===== src/rtl/alu_pkg.sv =====
// alu_pkg: op codes, FSM state encoding and op-class helper for the multicycle ALU
package alu_pkg;
   localparam logic [3:0] OP_ADD = 4'b0000;
   localparam logic [3:0] OP_SUB = 4'b0001;
   localparam logic [3:0] OP_MUL = 4'b0010;
   localparam logic [3:0] OP_DIV = 4'b0011;
   localparam logic [3:0] OP_AND = 4'b0100;
   localparam logic [3:0] OP_OR  = 4'b0101;
   localparam logic [3:0] OP_XOR = 4'b0110;
   localparam logic [3:0] OP_SHL = 4'b0111;
   localparam logic [3:0] OP_SHR = 4'b1000;
   localparam logic [3:0] OP_ROL = 4'b1001;
   localparam logic [3:0] OP_ROR = 4'b1010;
   localparam logic [3:0] OP_ASR = 4'b1011;
   typedef logic [1:0] state_t;
   localparam state_t S_IDLE = 2'd0;
   localparam state_t S_MUL  = 2'd1;
   localparam state_t S_DIV  = 2'd2;
   localparam state_t S_DONE = 2'd3;
   function automatic logic is_iter(input logic [3:0] op);
      return op == OP_MUL || op == OP_DIV;
   endfunction
endpackage


===== src/rtl/alu_muldiv_seq.sv =====
// alu_muldiv_seq: WIDTH-step shift-add multiplier / restoring divider on operand magnitudes
module alu_muldiv_seq import alu_pkg::*; #(
   parameter int WIDTH = 8
) (
   input  logic             clk,
   input  logic             rst,
   input  logic             load,
   input  logic             step,
   input  logic             div,
   input  logic [WIDTH-1:0] a,
   input  logic [WIDTH-1:0] b,
   output logic             done,
   output logic [WIDTH-1:0] lo,
   output logic [WIDTH-1:0] hi
);
   localparam int CW = $clog2(WIDTH);
   logic [WIDTH-1:0] acc_hi, acc_lo, dvs, hi_n, lo_n, a_mag, b_mag;
   logic [WIDTH:0] sum, diff;
   logic [2*WIDTH-1:0] prod;
   logic [CW-1:0] cnt;
   logic is_div, neg_q, neg_r;
   assign a_mag = a[WIDTH-1] ? -a : a;
   assign b_mag = b[WIDTH-1] ? -b : b;
   assign done = step && cnt == CW'(WIDTH-1);
   assign prod = {hi_n, lo_n};
   assign {hi, lo} = is_div ? {neg_r ? -hi_n : hi_n, neg_q ? -lo_n : lo_n} : (neg_q ? -prod : prod);
   // next value of one iteration; outputs are taken from it so the last step lands straight in DONE
   always_comb begin
      sum = {1'b0, acc_hi} + (acc_lo[0] ? {1'b0, dvs} : '0);
      diff = {acc_hi, acc_lo[WIDTH-1]} - {1'b0, dvs};
      hi_n = is_div ? (diff[WIDTH] ? {acc_hi[WIDTH-2:0], acc_lo[WIDTH-1]} : diff[WIDTH-1:0]) : sum[WIDTH:1];
      lo_n = is_div ? {acc_lo[WIDTH-2:0], ~diff[WIDTH]} : {sum[0], acc_lo[WIDTH-1:1]};
   end
   // operand/sign capture on load, then one iteration per step
   always_ff @(posedge clk) begin
      if (rst) begin
         cnt <= '0;
         acc_hi <= '0;
         acc_lo <= '0;
         dvs <= '0;
         is_div <= 1'b0;
         neg_q <= 1'b0;
         neg_r <= 1'b0;
      end else if (load) begin
         cnt <= '0;
         acc_hi <= '0;
         acc_lo <= a_mag;
         dvs <= b_mag;
         is_div <= div;
         neg_q <= a[WIDTH-1] ^ b[WIDTH-1];
         neg_r <= a[WIDTH-1];
      end else if (step) begin
         acc_hi <= hi_n;
         acc_lo <= lo_n;
         cnt <= cnt + 1'b1;
      end
   end
endmodule


===== src/rtl/alu_multicycle.sv =====
// alu_multicycle: start/done ALU with single-cycle ops and iterative signed MUL/DIV
module alu_multicycle import alu_pkg::*; #(
   parameter int WIDTH = 8
) (
   input  logic             clk,
   input  logic             rst,
   input  logic             start,
   input  logic [3:0]       op,
   input  logic [WIDTH-1:0] A,
   input  logic [WIDTH-1:0] B,
   input  logic             cin,
   output logic             busy,
   output logic             done,
   output logic [WIDTH-1:0] result,
   output logic [WIDTH-1:0] result_hi,
   output logic             cout,
   output logic             Z,
   output logic             N,
   output logic             V,
   output logic             dz,
   output logic             err
);
   state_t state;
   logic accept, m_done, b_zero, s_cout, s_v;
   logic [WIDTH-1:0] a_r, m_lo, m_hi, q_lo, q_hi, s_res;
   logic [WIDTH:0] add_s, sub_s;
   assign accept = start && state == S_IDLE;
   assign busy = state != S_IDLE;
   assign done = state == S_DONE;
   assign add_s = {1'b0, A} + {1'b0, B} + {{WIDTH{1'b0}}, cin};
   assign sub_s = {1'b0, A} + {1'b0, ~B} + {{WIDTH{1'b0}}, ~cin};
   assign q_lo = state == S_DIV && b_zero ? '1 : m_lo;
   assign q_hi = state == S_DIV && b_zero ? a_r : m_hi;
   alu_muldiv_seq #(.WIDTH(WIDTH)) u_seq (
      .clk(clk), .rst(rst), .load(accept && is_iter(op)), .step(state == S_MUL || state == S_DIV),
      .div(op == OP_DIV), .a(A), .b(B), .done(m_done), .lo(m_lo), .hi(m_hi)
   );
   // single-cycle datapath; illegal codes fall through to all-zero
   always_comb begin
      s_res = '0;
      s_cout = 1'b0;
      s_v = 1'b0;
      case (op)
         OP_ADD: begin
            {s_cout, s_res} = add_s;
            s_v = A[WIDTH-1] == B[WIDTH-1] && add_s[WIDTH-1] != A[WIDTH-1];
         end
         OP_SUB: begin
            {s_cout, s_res} = sub_s;
            s_v = A[WIDTH-1] != B[WIDTH-1] && sub_s[WIDTH-1] != A[WIDTH-1];
         end
         OP_AND: s_res = A & B;
         OP_OR:  s_res = A | B;
         OP_XOR: s_res = A ^ B;
         OP_SHL: {s_cout, s_res} = {A, 1'b0};
         OP_SHR: {s_res, s_cout} = {1'b0, A};
         OP_ROL: {s_cout, s_res} = {A[WIDTH-1], A[WIDTH-2:0], A[WIDTH-1]};
         OP_ROR: {s_res, s_cout} = {A[0], A};
         OP_ASR: {s_res, s_cout} = {A[WIDTH-1], A};
         default: ;
      endcase
   end
   // FSM; result and flags are loaded only on the edge that enters DONE
   always_ff @(posedge clk) begin
      if (rst) begin
         state <= S_IDLE;
         a_r <= '0;
         b_zero <= 1'b0;
         result <= '0;
         result_hi <= '0;
         cout <= 1'b0;
         Z <= 1'b0;
         N <= 1'b0;
         V <= 1'b0;
         dz <= 1'b0;
         err <= 1'b0;
      end else begin
         case (state)
            S_IDLE: if (start) begin
               a_r <= A;
               b_zero <= B == '0;
               state <= op == OP_MUL ? S_MUL : op == OP_DIV ? S_DIV : S_DONE;
               if (!is_iter(op)) begin
                  result <= s_res;
                  result_hi <= '0;
                  cout <= s_cout;
                  Z <= s_res == '0;
                  N <= s_res[WIDTH-1];
                  V <= s_v;
                  dz <= 1'b0;
                  err <= op[3] & op[2];
               end
            end
            S_MUL, S_DIV: if (m_done) begin
               state <= S_DONE;
               result <= q_lo;
               result_hi <= q_hi;
               cout <= 1'b0;
               Z <= q_lo == '0;
               N <= q_lo[WIDTH-1];
               V <= state == S_MUL && m_hi != {WIDTH{m_lo[WIDTH-1]}};
               dz <= state == S_DIV && b_zero;
               err <= 1'b0;
            end
            default: state <= S_IDLE;
         endcase
      end
   end
endmodule


===== config.mk =====
export PLATFORM = ihp-sg13g2
export DESIGN_NAME = alu_multicycle
export DESIGN_NICKNAME = d
export VERILOG_FILES = /design/src/rtl/alu_pkg.sv /design/src/rtl/alu_muldiv_seq.sv /design/src/rtl/alu_multicycle.sv
export SDC_FILE = /design/constraint.sdc
export NUM_CORES = 1
export LEC_CHECK = 0
export ABC_AREA = 0
export CORE_UTILIZATION = 39
export CTS_BUF_LIST = sg13g2_buf_8
export CTS_CLUSTER_SIZE = 4
export DETAILED_ROUTE_END_ITERATION = 10
export DONT_BUFFER_PORTS = 1
export GPL_ROUTABILITY_DRIVEN = 0
export GPL_TIMING_DRIVEN = 0
export PLACE_DENSITY = 0.55
export SETUP_SLACK_MARGIN = 0.3
export SLEW_MARGIN = 20
export SYNTH_ARGS = -nofsm -noshare
export SYNTH_HDL_FRONTEND = slang
export SYNTH_SLANG_ARGS = --single-unit

===== constraint.sdc =====
create_clock -name clk -period 3 [get_ports clk]
set_input_delay 0.6 -clock clk [delete_from_list [all_inputs] [get_ports clk]]
set_output_delay 0.6 -clock clk [all_outputs]
set_load 0.02 [all_outputs]

==> results of run 1 <==
## sequential cells by signal (all words and copies together) (netlist names)
name          cells
b_zero            1
u_seq.neg_q       1
result_hi         8
dz                1
V                 1
u_seq.is_div      1
u_seq.neg_r       1
err               1
u_seq.cnt         3
u_seq.acc_lo      8
state             2
cout              1
u_seq.dvs         8
u_seq.acc_hi      8
Z                 1
result            8
a_r               8
## cell families after synthesis
group | synth area share, %
DFF | 25.78
buffers and inverters | 8.825
muxes | 3.543
other | 0.06161
and+or+nand+nor | 33.68
AOI/OAI and AO/OA | 20.09
xor gates and xnor gates | 8.009
## per-layer routing
metal | track usage (%) | vias up | part of all wire (%)
Metal2 | 24.63 | 3448 | 50
Metal4 | 0.1006 | 4 | 5.4
Metal1 | - | 3692 | -
Metal3 | 15.42 | 271 | 45
Metal5 | 0 | - | 0.15
## worst max-delay path by stage
| stage | startpoint | endpoint | slack, ns | cells past startpoint |
|---|---|---|---|---|
| after floorplan | cin | V | 0.71 | 14 |
| after global placement | cin | result[7] | 0.26 | 14 |
| after CTS | u_seq.dvs[2] | result_hi[6] | 0.32 | 17 |
| after global routing | u_seq.acc_hi[1] | V | 0.27 | 18 |
| final | u_seq.acc_hi[3] | V | 0.46 | 18 |
| after detailed placement | A[0] | result[7] | 0.13 | 16 |
## per-stage QoR
stage	power (mW)	std cells	cell area, µm²	utilization [%]
6_report	2.498	1154	13410	45.50
5_1_grt	2.607	1154	13410	45.50
4_1_cts	2.494	1132	13180	44.73
3_5_place_dp	1.807	1111	12750	43.27
3_3_place_gp	1.774	1038	12220	41.47
2_1_floorplan	1.625	1038	12220	-
## critical path, cell delays in order, from the launching register on
cell and delay [ns]:
dfrbpq_1 0.17, buf_4 0.09, buf_2 0.12, nor2b_2 0.16, a21oi_2 0.12, o21ai_1 0.10
and2_2 0.14, nand3_1 0.08, buf_2 0.10, buf_4 0.10, a221oi_1 0.22, a221oi_1 0.16
o21ai_1 0.17, buf_1 0.12, or4_1 0.09, nand3b_1 0.18, buf_1 0.11, nor3_1 0.12
o21ai_1 0.08
## area by class of cell
cell class / instances / area share [%]
clock inverters: 2 / 0.08118
tie cells: 62 / 3.355
plain buffers: 101 / 6.670
inverters: 27 / 1.096
repair buffers: 97 / 5.601
multi-input cells: 786 / 57.56
clock buffers: 17 / 2.990
flip-flops and latches: 62 / 22.65
## where the power goes
part / internal (mW) / switching (mW)
combinational: 0.214 / 0.380
clock: 0.414 / 0.271
sequential: 1.19 / 0.0318
total: 1.81 / 0.682
## timing repair
item,in CTS,in global routing
endpoints found under the setup margin,2,13
gates resized for setup,1,20
endpoints found under the hold margin,0,0
gates cloned,0,0
setup buffers,2,22
pin swaps,1,16
## layout by cell type, fill, tap and decap left out, types with 20 or more instances in the layout
cell	n
a21oi_1	94
buf_8	20
buf_2	27
nor2_1	125
nand3_1	34
inv_1	29
tiehi	62
mux2_1	23
nor2b_1	29
dfrbpq_1	62
o21ai_1	73
a221oi_1	29
nor3_1	52
a22oi_1	20
nand2b_1	25
nand2_1	110
buf_1	157
xnor2_1	47
==> flow_summary.yaml, run 1 <==
routing:
  finalWirelength_um: 32440
  metal2_length_um: 16200
  wl_metal3_um: 14450
  antenna_left: 0
  drt_pre_antenna_iters: 5
  vias: 7415
  drc: 0
  wire_per_inst_um: 28.11
  via_per_inst: 6.425
  drt_iter0_markers: 567
  wl_metal4_um: 1742
floorplan:
  core_area_mm2: 0.02947
  nWellTaps: 0
  io_pins: 48
  die_h_um: 208.8
  die_area_mm2: 0.04360
  rows: 45
  start_util_pct: 39.97
  die_w_um: 208.8
logic_synthesis:
  synth_top_area_share_pct: 25.78
  yosysWarningCount: 1
  synth_top_area_cell: "dfrbpq_1"
  yosys_register_bits: 62
  synthCells: 977
  syn_area_mm2: 0.01178
  synth.distinct_cells: 36
  synthTopCellsByArea: "dfrbpq_1, nor2_1, a21oi_1, nand2_1, xnor2_1"
  syn_area_per_cell_um2: 12.06
  yosysSeqAreaShare_pct: 25.78
  synth.most_common_cell: "nor2_1"
  ys.flop_type: "dfrbpq_1"
  ys_top_cells_by_count: "nor2_1, nand2_1, a21oi_1"
timing:
  timing.final.hold_violations: 0
  fin_ws_ns: 0.4575
  drv_fanout: 1
  setup_tns_ns: 0
  rsz0062_at_grt: "false"
  setup-violations-final: 0
  post-route-min-period_ns: 2.543
  post-route-period-util_pct: 84.75
  skew_ns: 0.008481
  hold-worst-slack_ns: 0.2970
  tightest_slew_ns: 0.5433
  clock.fmax_mhz: 393.3
  slew_headroom_pct: 78.33
  slew_viol_final: 0
grt:
  grt_max_degree: 17
  track_usage_pct: 9.784
  antenna_found_initial: 0
  grt_pass1_wl_um: 49180
  overflow: 0
  grt_pass1_vias: 7241
run:
  drv_cap: 0
min_path:
  hold_path_depth: 2
  hold_end: "a_r[3]"
  min-delay-start: "a_r[3]"
  hp-class: "register to register"
clocking:
  hold_buffers: 0
  clk_pin_slew_ns: 0.03
  cts_root_buf: "buf_8"
  cts.sinks: 62
  clock_latency_ns: 0.23
  cts.path.max_buffers: 2
  cts_made_buffers: 17
  htree_levels: 4
  cts_tree: "built"
run_status:
  violations: "max-fanout violations"
  status: "complete, but fails checks"
power_and_ir_drop:
  vdd_drop_max_uv: 5732
  p_per_area_mw_per_mm2: 186.3
  p_leak_nw: 1036
worst_setup_path:
  crit_path_max_fanout: 8
  worst_ep_required_time_ns: 3.11
  r2r_start: "u_seq.acc_hi[3]"
  start_kind: "register"
  r2r_end: "V"
  cp-end-kind: "register"
  ff2ff_path_depth: 18
  arrival_ns: 2.65
  worst-r2r-setup-slack_ns: 0.46
  path_class: "register to register"
cells_and_area:
  syn_to_final_growth_pct: 13.83
  fill_cells: 1951
  drive_above_1_share_pct: 6.066
  antenna_cells: 0
  multi_input_area_mm2: 0.007718
  nNetsFinal: 1178
  seqCellArea_mm2: 0.003037
place:
  numPortBuffers: 0
  hpwl_um: 26490
  place_ws_ns: 0.1303
(Power assumes the default switching activity.)
==> run 2: changes to the inputs <==
--- a/config.mk
+++ b/config.mk
@@ -5,7 +5,7 @@
 export SDC_FILE = /design/constraint.sdc
 export NUM_CORES = 1
 export LEC_CHECK = 0
-export ABC_AREA = 0
+export ABC_AREA = 1
 export CORE_UTILIZATION = 39
 export CTS_BUF_LIST = sg13g2_buf_8
 export CTS_CLUSTER_SIZE = 4
@@ -13,7 +13,7 @@
 export DONT_BUFFER_PORTS = 1
 export GPL_ROUTABILITY_DRIVEN = 0
 export GPL_TIMING_DRIVEN = 0
-export PLACE_DENSITY = 0.55
+export PLACE_DENSITY = 0.58
 export SETUP_SLACK_MARGIN = 0.3
 export SLEW_MARGIN = 20
 export SYNTH_ARGS = -nofsm -noshare
==> constraint.sdc (replaced) <==
create_clock -name clk -period 2.2 [get_ports clk]
set_input_delay 0.44 -clock clk [delete_from_list [all_inputs] [get_ports clk]]
set_output_delay 0.44 -clock clk [all_outputs]
set_load 0.02 [all_outputs]
==> run 2 against run 1 <==
Net effect:
- the run ends with max-fanout violations, negative setup slack unresolved
- power is 53% higher
- critical path depth is 16 higher
- wire length is 17% lower
- count of clock-buffer cells in the layout stayed put
- clock power is 37% higher
- combinational power is 100% higher
- worst hold slack worse by 0.0075 ns
- register-to-register slack worse by 0.85 ns
- largest power group unchanged
- cell area is 5.4% lower
==> flow_summary.yaml, run 2 <==
run_status:
  status: "complete, but fails checks"
  violations: "max-fanout violations, negative setup slack"
timing:
  tightest_slew_ns: 0.3778
  setup-violations-final: 19
  rsz0062_at_grt: "true"
  fin_ws_ns: -0.3912
  slew_viol_final: 0
  skew_ns: 0.008288
  post-route-min-period_ns: 2.591
  post-route-period-util_pct: 117.8
  clock.fmax_mhz: 385.9
  timing.final.hold_violations: 0
  slew_headroom_pct: 84.93
  setup_tns_ns: -4.424
  drv_fanout: 1
routing:
  vias: 6554
  drc: 0
  via_per_inst: 5.694
  finalWirelength_um: 26960
  drt_pre_antenna_iters: 5
  drt_iter0_markers: 444
  antenna_left: 0
  wire_per_inst_um: 23.42
min_path:
  hold_path_depth: 2
  hp-class: "register to register"
power_and_ir_drop:
  vdd_drop_max_uv: 4628
  p_leak_nw: 772.3
  p_per_area_mw_per_mm2: 301.3
logic_synthesis:
  ys_top_cells_by_count: "nand2_1, inv_1, a21oi_1"
  syn_area_mm2: 0.009642
  synth.distinct_cells: 33
  yosys_register_bits: 62
  synthCells: 835
  yosysWarningCount: 1
  ys.flop_type: "dfrbpq_1"
  yosysSeqAreaShare_pct: 31.50
  synth.most_common_cell: "nand2_1"
  syn_area_per_cell_um2: 11.55
  synthTopCellsByArea: "dfrbpq_1, nand2_1, a21oi_1, o21ai_1, nand3_1"
  synth_top_area_share_pct: 31.50
  synth_top_area_cell: "dfrbpq_1"
floorplan:
  core_area_mm2: 0.02433
  nWellTaps: 0
  io_pins: 48
  rows: 41
  die_area_mm2: 0.03695
  die_w_um: 192.2
  die_h_um: 192.2
  start_util_pct: 39.64
clocking:
  hold_buffers: 0
  cts_made_buffers: 17
  cts_root_buf: "buf_8"
  cts_tree: "built"
  clock_latency_ns: 0.23
  cts.path.max_buffers: 2
  htree_levels: 4
  clk_pin_slew_ns: 0.03
  cts.sinks: 62
cells_and_area:
  final_common_cell: "buf_1"
  antenna_cells: 0
  instances_no_fill: 1151
  design_area_mm2: 0.01269
  nNetsFinal: 1162
  fill_cells: 1522
  drive_above_1_share_pct: 15.29
  syn_to_final_growth_pct: 31.58
  mostFrequentLayoutCells: "buf_1, nand2_1, inv_1"
place:
  place_ws_ns: -0.7155
  placed_area_mm2: 0.01041
  place_inst: 924
  hpwl_um: 19550
  numPortBuffers: 0
worst_setup_path:
  cp-end-kind: "register"
  crit_path_max_fanout: 4
  arrival_ns: 2.69
  worst_ep_required_time_ns: 2.30
  cp_common_cell: "nand2_2"
  crit_cells: 34
  crit_slowest_cell: "dfrbpq_2"
  cp_num_buf_inv: 11
  ff2ff_path_depth: 34
  timing.critical_path.max_delay_family: "simple AND/OR/NAND/NOR gates"
  path_class: "register to register"
  slowest_delay_ns: 0.19
  start_kind: "register"
run:
  drv_cap: 0
grt:
  overflow: 0
  grt-busiest-layer: "Metal2"
  track_usage_pct: 9.742
  grt_pass1_wl_um: 40990
  grt_max_degree: 17
  use_metal2_pct: 24.04
  grtUsagemetal3_pct: 15.29
  antenna_found_initial: 0
  grt_pass1_vias: 6229
  grt_use_metal4_pct: 0.5786
-- run 2: changes by cell type in the layout (fill, tap and decap cells not counted), sizes merged, moves of 24 or more --
cell,change
inv,+83
nor3,-42
a221oi,-24
buf,+70
nor2,-52
nand3,+32
nand2,+68
-- run 2: path summary, 6_finish.rpt --
check                                  start  slack, ns         to
worst max-delay path            u_seq.dvs[1]      -0.39  result[4]
worst min-delay path                  a_r[1]       0.29     a_r[1]
worst max register to register  u_seq.dvs[1]      -0.39  result[4]
worst min register to register        a_r[1]       0.29     a_r[1]
-- run 2: layer usage --
metal | vias to the layer above | wire [µm]
Metal1 | 3349 | -
Metal2 | 2951 | 13610
Metal3 | 254 | 11540
Metal4 | 0 | 1807
Metal5 | - | 0
-- run 2: logic make-up after synthesis --
group,Yosys count,synth area share (%)
AND/OR/NAND/NOR,400,34.78
AO/OA/AOI/OAI,197,19.36
buffers and inverters,142,9.315
flip-flops,62,31.50
XOR/XNOR,33,4.968
other,1,0.07528
-- run 2: cell type report --
cell class,instances,area (µm²),area share (%)
inverter,97,551.6,4.348
buffer,45,397.4,3.132
multi-input combinational,630,5988,47.20
sequential,62,3045,24.00
clock inverter,15,81.65,0.6436
timing repair buffer,223,1773,13.97
clock buffer,17,401.0,3.161
tie,62,450.0,3.547
-- run 2: worst min-delay path, cell delays in order, from the launching register on --
cell      delay, ns
dfrbpq_1       0.16
inv_1          0.04
a21oi_1        0.05
-- run 2: what timing repair did --
action / 4_1_cts / 5_1_grt
resized for setup: 39 / 52
endpoints found under the setup margin: 27 / 36
gates cloned: 0 / 0
setup buffers: 163 / 32
pin swaps: 49 / 51
-- run 2: power by group --
group          internal [mW]  switching, mW
logic                  0.516          0.674
registers               1.64         0.0492
clock network          0.582          0.359
-- run 2: metrics by stage --
step	hold WS, ns	power, mW	utilization (%)
final	0.2895	3.822	52.15
after global routing	0.3058	4.017	52.15
after CTS	0.2948	3.695	50.38
after detailed placement	0.2862	2.503	42.79
after global placement	0.2814	2.480	41.96
after floorplan	0.2645	2.298	-
==> run 3: changes to the inputs <==
--- a/config.mk
+++ b/config.mk
@@ -13,6 +13,7 @@
 export DONT_BUFFER_PORTS = 1
 export GPL_ROUTABILITY_DRIVEN = 0
 export GPL_TIMING_DRIVEN = 0
+export MAX_ROUTING_LAYER = Metal4
 export PLACE_DENSITY = 0.58
 export SETUP_SLACK_MARGIN = 0.3
 export SLEW_MARGIN = 20
==> run 3 against run 2 <==
Net effect:
- the flow still finishes with violations (max-fanout violations, negative setup slack)
- critical path depth shrank 2
- clock skew fell by 0.00082 ns
- setup slack worse by 0.026 ns
- critical path type unchanged
- critical endpoint is now V
==> flow_summary.yaml, run 3 (synthesis gave the netlist of run 2 again) <==
run_status:
  status: "complete, but fails checks"
  violations: "max-fanout violations, negative setup slack"
worst_setup_path:
  cp_common_cell: "nand2_2"
  start_kind: "register"
  r2r_end: "V"
  arrival_ns: 2.72
  worst_ep_required_time_ns: 2.31
  cp-end-kind: "register"
  cp_num_buf_inv: 4
  cp-startpoint: "u_seq.dvs[0]"
  crit_slowest_cell: "dfrbpq_2"
  ff2ff_path_depth: 32
  slowest_delay_ns: 0.21
  r2r_start: "u_seq.dvs[0]"
  crit_path_max_fanout: 5
  timing.critical_path.max_delay_family: "simple AND/OR/NAND/NOR gates"
  worst-r2r-setup-slack_ns: -0.42
  path_class: "register to register"
power_and_ir_drop:
  p_per_area_mw_per_mm2: 300.6
  vdd_drop_max_uv: 4461
  p_leak_nw: 768.2
clocking:
  htree_levels: 4
  cts_tree: "built"
  cts_made_buffers: 17
  cts_root_buf: "buf_8"
  clk_pin_slew_ns: 0.03
  clock_latency_ns: 0.23
  cts.path.max_buffers: 2
  cts.sinks: 62
cells_and_area:
  mostFrequentLayoutCells: "buf_1, nand2_1, inv_1"
  drive_above_1_share_pct: 15.11
  instances_no_fill: 1158
  seqCellArea_mm2: 0.003045
  antenna_cells: 0
  final_common_cell: "buf_1"
  fill_cells: 1522
  nNetsFinal: 1169
  multi_input_area_mm2: 0.005997
  syn_to_final_growth_pct: 32.27
routing:
  via_per_inst: 5.633
  drt_pre_antenna_iters: 4
  drt_iter0_markers: 446
  antenna_left: 0
  drc: 0
  wire_per_inst_um: 23.35
  vias: 6523
  finalWirelength_um: 27040
min_path:
  min-delay-start: "a_r[1]"
  hold_path_depth: 2
  hp-class: "register to register"
  hold_end: "a_r[1]"
floorplan:
  nWellTaps: 0
  core_area_mm2: 0.02433
  die_h_um: 192.2
  die_w_um: 192.2
  start_util_pct: 39.64
  io_pins: 48
  rows: 41
  die_area_mm2: 0.03695
grt:
  antenna_found_initial: 0
  grt_use_metal4_pct: 0.6268
  use_metal2_pct: 23.99
  track_usage_pct: 13.47
  grt_pass1_vias: 6272
  grt-busiest-layer: "Metal2"
  grt_pass1_wl_um: 41010
  overflow: 0
  grtUsagemetal3_pct: 15.30
  grt_max_degree: 17
timing:
  clock.fmax_mhz: 382.1
  hold-worst-slack_ns: 0.2894
  slew_headroom_pct: 85.17
  rsz0062_at_grt: "true"
  post-route-period-util_pct: 118.9
  timing.final.hold_violations: 0
  fin_ws_ns: -0.4168
  post-route-min-period_ns: 2.617
  drv_fanout: 1
  skew_ns: 0.007464
  setup-violations-final: 19
  tightest_slew_ns: 0.3719
  slew_viol_final: 0
place:
  numPortBuffers: 0
  hpwl_um: 19550
  place_ws_ns: -0.7155
  place_inst: 924
run:
  drv_cap: 0
==> run 3: changes by cell type in the layout (fill, tap and decap cells not counted), sizes merged <==
cell and delta:
buf +7
==> run 3: per-stage QoR <==
step                      total power, mW  cell area (µm²)  utilization [%]  setup TNS, ns
after CTS                           3.695            12250            50.38         -2.586
final                               3.834            12750            52.43         -4.841
after global placement              2.480            10210            41.96         -3.670
after detailed placement            2.503            10410            42.79         -5.262
after global routing                4.026            12750            52.43         -8.471
after floorplan                     2.298            10210                -       -0.02119
==> run 3: final cells by class <==
cell class                 count  area share (%)
timing repair buffer         230           14.33
tie                           62           3.528
clock inverter                15          0.6402
clock buffer                  17           3.144
inverter                      97           4.353
multi-input combinational    630           47.02
sequential                    62           23.87
buffer                        45           3.116
==> run 3: metal layers <==
metal   share of wire, %  wire [µm]
Metal3                43      11560
Metal5                 0          0
Metal2                50      13610
Metal4               6.9       1868
==> run 3: worst reg2reg max path, delay by kind of cell, from the launching register on <==
family	cells	stage delay, ns
and+or+nand+nor	25	1.72
buffers and inverters	4	0.31
AOI/OAI and AO/OA	3	0.28
DFF	1	0.21
==> run 3: how the worst max path moves through the flow <==
| stage | endpoint | slack [ns] | cells after the start |
|---|---|---|---|
| after floorplan | Z | -0.01 | 26 |
| after global placement | V | -0.51 | 30 |
| after detailed placement | Z | -0.72 | 27 |
| after CTS | V | -0.28 | 30 |
| after global routing | V | -0.61 | 33 |
| final | V | -0.42 | 32 |
==> run 3: where the power goes <==
part | internal, mW | switching (mW)
Sequential | 1.64 | 0.0493
Clock | 0.582 | 0.360
Combinational | 0.520 | 0.679
==> run 3: repair_timing <==
action | 4_1_cts | 5_1_grt
pin swaps | 49 | 53
hold buffers | 0 | 0
gates resized for setup | 39 | 52
setup endpoints to repair | 27 | 36
setup buffers | 163 | 39
